<file path="src/rtl/vec_gather.sv">
// Serial-to-parallel vector assembler with a double-buffered output register.
// Optional HOLD-cycle counter: define VEC_GATHER_STALL_CNT_EN to add the stall_cnt port.
module vec_gather #(
    parameter int DATA_W = 16,
    parameter int DATA_N = 32,
    parameter int CNT_W  = $clog2(DATA_N + 1)
) (
    input  logic                           clk,
    input  logic                           rst_n,
    input  logic                           in_valid,
    output logic                           in_ready,
    input  logic [DATA_W-1:0]              in_data,
    input  logic                           in_last,
    output logic                           out_valid,
    input  logic                           out_ready,
    output logic [DATA_N-1:0][DATA_W-1:0]  out_vec,
    output logic [CNT_W-1:0]               out_cnt
`ifdef VEC_GATHER_STALL_CNT_EN
    ,
    output logic [31:0]                    stall_cnt
`endif
);

    typedef enum logic {FILL, HOLD} state_t;

    state_t                           state;
    logic [DATA_N-1:0][DATA_W-1:0]    fill_buf;
    logic [DATA_N-1:0][DATA_W-1:0]    acc_buf;
    logic [DATA_N-1:0][DATA_W-1:0]    done_vec;
    logic [CNT_W-1:0]                 idx;
    logic [CNT_W-1:0]                 hold_cnt;
    logic                             accept;
    logic                             complete;
    logic                             slot_free;

    assign in_ready  = (state == FILL);
    assign accept    = in_valid && in_ready;
    assign complete  = accept && (in_last || (idx == CNT_W'(DATA_N - 1)));
    assign slot_free = !out_valid || out_ready;

    // Lanes above the completing word are masked, so stale buffer contents never leak out.
    always_comb begin
        acc_buf  = fill_buf;
        done_vec = '0;
        for (int unsigned i = 0; i < DATA_N; i++) begin
            if (CNT_W'(i) == idx) begin
                acc_buf[i]  = in_data;
                done_vec[i] = in_data;
            end else if (CNT_W'(i) < idx) begin
                done_vec[i] = fill_buf[i];
            end
        end
    end

    always_ff @(posedge clk or negedge rst_n) begin
        if (!rst_n) begin
            state     <= FILL;
            fill_buf  <= '0;
            idx       <= '0;
            hold_cnt  <= '0;
            out_valid <= 1'b0;
            out_vec   <= '0;
            out_cnt   <= '0;
        end else begin
            case (state)
                FILL: begin
                    if (out_valid && out_ready)
                        out_valid <= 1'b0;
                    if (accept) begin
                        fill_buf <= acc_buf;
                        idx      <= idx + CNT_W'(1);
                    end
                    if (complete) begin
                        idx <= '0;
                        if (slot_free) begin
                            out_vec   <= done_vec;
                            out_cnt   <= idx + CNT_W'(1);
                            out_valid <= 1'b1;
                        end else begin
                            fill_buf <= done_vec;
                            hold_cnt <= idx + CNT_W'(1);
                            state    <= HOLD;
                        end
                    end
                end
                HOLD: begin
                    if (out_ready) begin
                        out_vec <= fill_buf;
                        out_cnt <= hold_cnt;
                        state   <= FILL;
                    end
                end
                default: state <= FILL;
            endcase
        end
    end

`ifdef VEC_GATHER_STALL_CNT_EN
    always_ff @(posedge clk or negedge rst_n) begin
        if (!rst_n)
            stall_cnt <= '0;
        else if (state == HOLD && stall_cnt != '1)
            stall_cnt <= stall_cnt + 32'd1;
    end
`endif

endmodule

</file>
<file path="config.mk">
export PLATFORM = ihp-sg13g2
export DESIGN_NAME = vec_gather
export DESIGN_NICKNAME = d
export VERILOG_FILES = /design/src/rtl/vec_gather.sv
export SDC_FILE = /design/constraint.sdc
export NUM_CORES = 2
export LEC_CHECK = 0
export BUFFER_PORTS_ARGS = -buffer_cell sg13g2_buf_2
export CORE_ASPECT_RATIO = 1.4
export CORE_UTILIZATION = 64
export DETAILED_ROUTE_END_ITERATION = 12
export PLACE_DENSITY = 0.95
export SYNTH_ARGS = -nofsm -noshare
export SYNTH_HDL_FRONTEND = slang
export SYNTH_SLANG_ARGS = --single-unit
</file>
<file path="constraint.sdc">
create_clock -name clk -period 4.1 [get_ports clk]
set_input_delay 0.41 -clock clk [delete_from_list [all_inputs] [get_ports clk]]
set_output_delay 0.41 -clock clk [all_outputs]
set_load 0.1 [all_outputs]
</file>
======== Yosys cells after proc, flatten, opt, wreduce, memory -nomap -nowiden ========
Index checks and enable logic that the tools add are counted.
Widths: inputs -> output; s select.
storage, ports and cells
  bits in registers ....................... 1044
  latch bits .............................. 0
  memory bits (writable) .................. 0
  bits in read-only memories .............. 0
  output and inout bits ................... 520
  memories ................................ 0
operators by class
  $add $sub $neg .......................... 1
  $mul .................................... 0
  divide/modulo/power cells ............... 0
  $lt $le $gt $ge ......................... 32
  eq/ne operators ......................... 35
  shift operators ......................... 0
  muxes and demuxes ....................... 116
  bitwise operators ....................... 2
  reduce and logical (&&, ||, !) cells .... 11
operators with widths
  operator             number
  $mux 512             6
  $mux 16              96
  $pmux 512 s2         1
  $eq 5x6->1 const A   16
  $lt 5x6->1 const A   16
  $eq 4x6->1 const A   8
  $lt 4x6->1 const A   8
  $mux 6               5
  $eq 3x6->1 const A   4
  $lt 3x6->1 const A   4
  $eq 2x6->1 const A   2
  $lt 1x6->1 const A   2
  $lt 2x6->1 const A   2
  $pmux 6 s2           1
  $add 6x1->6 const B  1
  $eq 1x6->1 const A   1
  $eq 6x5->1 const B   1
  $logic_not 6->1      1
  $mux 1               6
  $reduce_and 3->1     2
  $ne 2x1->1 const B   2
  $logic_and 1x1->1    3
  $logic_or 1x1->1     2
  $ne 2x2->1 const B   1
  other kinds (5)      6

======== Depth between registers and ports, before layout ========
  word-level depth ........................ 6
  mapped depth ............................ 12

======== Least setup slack after synthesis ========
No wires, ideal clock.
  kind .................................... register to register
  start point ............................. register out_valid
  end point ............................... register fill_buf[372] (netlist bit)
  setup time .............................. 121 ps
  arrival time ............................ 1445 ps
  required time ........................... 3979 ps
  setup slack ............................. 2534 ps
  stages on the path, launching flop included .. 11
  buffers on the path ..................... 5
  period minus slack after synthesis ...... 1566 ps
  path through ............................ dfrbpq_1 nor2b_1 buf_1 nand4_1 buf_1 nand2_1 buf_2 buf_8 buf_4 a21oi_1 or3_1
on the way
  cells in the longest elaborated chain, start to end .. 4
RTL lines
  item                    line  text
  from (decl)             14    output logic out_valid,
  from (signal assigned)  61    out_valid <= 1'b0;
  from (signal assigned)  68    out_valid <= 1'b0;
  from (signal assigned)  78    out_valid <= 1'b1;
  $logic_not 1->1         39    assign slot_free = !out_valid || out_ready;
  $logic_or 1x1->1        39
  $mux 512                75    if (slot_free) begin
  $mux 512                73    if (complete) begin
  to (signal assigned)    70    fill_buf <= acc_buf;
  to (signal assigned)    80    fill_buf <= done_vec;
  to (decl)               27    logic [DATA_N-1:0][DATA_W-1:0] fill_buf;
Every way passes these cells.
A chain may end at the register's enable or synchronous reset.

======== Final worst setup path ========
  start point ............................. register idx[5]
  end point ............................... register fill_buf[472] (netlist bit)
on the way
  cells in the longest elaborated chain, start to end .. 5
RTL lines
  item                                      line    text
  from (decl)                               30      logic [CNT_W-1:0] idx;
  from (signal assigned)                    71      idx <= idx + CNT_W'(1);
  $lt 5x6->1 or $eq 5x6->1 (tied branches)  49, 46
  $mux 16, on equally long branches         49, 46
  $mux 16 or $mux 512 (tied branches)       46, 69
  $mux 512                                  75
  $mux 512 (*)                              73
Mark *: on every way between the ends. The rest lies on a longest branch, timed or not.

==> qor.csv <==
metric;value;unit
hp-class;input pin to flop;
drv_cap;0;
ctsRootBufferMaster;buf_16;
numCtsBuffers;180;
cp_max_fo;8;
row_count;120;
period_share;67.29;%
io_buffers;540;
hold_path_end;state;
max-slew-margin-rel;59.45;%
fin_nets;6573;
p_switching;0.007254;W
fin_tns_setup;0;ns
final_cell_area;0.1068;mm²
synth_top_area_cell;dfrbpq_1;
rr_endpoint;fill_buf[472];
rsz0062_at_grt;no;
die-area;0.1766;mm²
crit_chain;buf_1, nor2b_2, buf_1, a21o_1, buf_1, a21oi_1, buf_1, buf_1, buf_1, a221oi_1, o21ai_1;
grt_max_degree;17;
layout_setup_ws;1.341;ns
wl_per_cell;46.18;µm
crit_family;buffers and inverters;
r2r-start;idx[5];
switching_share;23.51;%
wl;302700;µm
yosys-top-cells-area;dfrbpq_1 (54%), o21ai_1 (8.8%), a22oi_1 (7.9%);
avgSynthCellArea;16.90;µm²
drv_slew;0;
grt.total_usage;21.20;%
fp.dieW;360.2;µm
cts_tree;built;
path_buf_inv;6;
power_density;288.8;mW/mm²
status;complete, but fails checks;
p_seq_share;54.6;%
cp.arrival;3.04;ns
drt_iter0_drc;8011;
pwr-share-comb;13.5;%
taps;0;
yosysMostFrequentCell;dfrbpq_1;
crit_cells;11;
holdPathStages;2;
grt_remaining_overflow;0;
p_leak;3467;nW
reg2reg_setup_slack;1.34;ns
clk_latency;0.43;ns
start_util;64.37;%
drive_gt1_share;11.82;%
fp.dieH;490.3;µm
end_kind;flop;
place_congestion;0.6045;
worst_pin_slew;1.017;ns
vdd_drop_max;10.90;mV
path_clk_slew;0.03;ns
hold_buffers;0;
dr.pass1.iters;6;
cp_common_cell;buf_1;
post-dp-hpwl;213600;µm
synthCells;5605;
synth_nets;5626;
start_kind;flop;
crit_type;flop to flop;
route.vias.total;55390;
rr_worst_depth;11;
final.min_clock_period;2.759;ns
synth_flop_cell;dfrbpq_1;
worst_path_largest_cell_delay;0.40;ns
syn_to_final_growth;12.75;%
yosysWarnings;1;
clock_power_share;31.9;%
h-tree-depth;5;
ant_nets;0;
post-place-ws;1.516;ns
fillerInstances;5447;
antenna_found_initial;0;
io_pins;541;
cts_setup_buffers;0;
synth_cell_types;37;
synth_area;0.09475;mm²
violations;fanout limit;
yosys-top-cells-count;dfrbpq_1 (1,044), o21ai_1 (922), nand2_1 (915);
fmax;0.3625;GHz
finClkSkew;0.02196;ns
setup_viol;0;
synth_top_area_share;54.00;%
worstPathRequired;4.38;ns
ys_ff_latch;1044;
post_dp_cell_area;0.09851;mm²
hold_viol;0;
grt_pass1_vias;50280;
cts_resized;0;
diodes;0;
via_per_inst;8.452;
drc;0;
whs;0.1522;ns
core_area;0.1472;mm²
p_int;0.02359;W
cts_buffer_depth;4;
critPathSlowestCell;a21oi_1;
seq_area_frac_synth;54.00;%
grt_pass1_wl;428200;µm
drv_fanout;1;
min-delay-start;out_ready;
cts.sinks;1044;
-- how the worst max path moves through the flow --
| stage | endpoint | start | slack (ns) |
|---|---|---|---|
| final | fill_buf[472] | idx[5] | 1.34 |
| after global routing | fill_buf[319] | idx[5] | 1.36 |
| after CTS | fill_buf[472] | idx[5] | 1.55 |
| after detailed placement | fill_buf[193] | in_valid | 1.52 |
| after global placement | fill_buf[84] | out_ready | 1.64 |
| after floorplan | fill_buf[372] | out_valid | 2.53 |
-- through the flow --
step | std cells | utilization (%) | power [W]
after floorplan | 5605 | - | 0.01950
after global placement | 6370 | 66.93 | 0.02049
after detailed placement | 6370 | 66.93 | 0.02074
after CTS | 6554 | 72.58 | 0.03053
after global routing | 6554 | 72.58 | 0.03131
final | 6554 | 72.58 | 0.03085
-- sequential cells by signal (all words and copies together) (netlist names) --
register   cells
fill_buf     512
hold_cnt       6
idx            6
out_cnt        6
out_valid      1
out_vec      512
state          1
-- metal layers --
layer | part of all wire, % | vias up | wire, µm | GRT usage (%)
Metal5 | 1.8 | - | 5358 | 0.4469
Metal4 | 20 | 726 | 61450 | 9.566
Metal3 | 39 | 6664 | 117900 | 29.44
Metal2 | 39 | 25570 | 117900 | 48.13
Metal1 | - | 22440 | - | -
-- final cells by class --
class / instances / area, µm² / area share, %
Clock buffer: 183 / 8301 / 7.771
Clock inverter: 1 / 10.89 / 0.01019
Inverter: 235 / 1283 / 1.201
Multi-Input combinational cell: 3605 / 34270 / 32.08
Sequential cell: 1044 / 51140 / 47.88
Timing Repair Buffer: 1486 / 11820 / 11.06
-- cells by family (layout without fill, tap and decap cells) --
family	Yosys count	count (layout)	share of synthesized area, %
simple gates	1550	1550	13.42
mux	90	90	1.724
xor+xnor	4	4	0.06130
compound gates	1961	1961	20.95
flops	1044	1044	54.00
buf+inv	956	1905	9.852
-- power groups by stage --
stage | sequential, W | clock, W | combinational (W)
2_1_floorplan | 0.0178 | 0 | 0.00169
3_3_place_gp | 0.0167 | 0 | 0.00375
3_5_place_dp | 0.0168 | 0 | 0.00392
4_1_cts | 0.0168 | 0.00970 | 0.00405
5_1_grt | 0.0169 | 0.0101 | 0.00433
6_report | 0.0168 | 0.00985 | 0.00415
-- cells in the final DEF, fill, tap and decap left out, types with 95 or more instances in the layout --
cell      instances
a221oi_1        119
dfrbpq_1       1044
buf_2           555
a22oi_1         693
o21ai_1         922
nand2b_1        102
nand3_1         152
buf_1           929
buf_16          183
inv_1           233
nand2_1         915
a21oi_1         181
nor2_1           95
(Power assumes the default switching activity.)
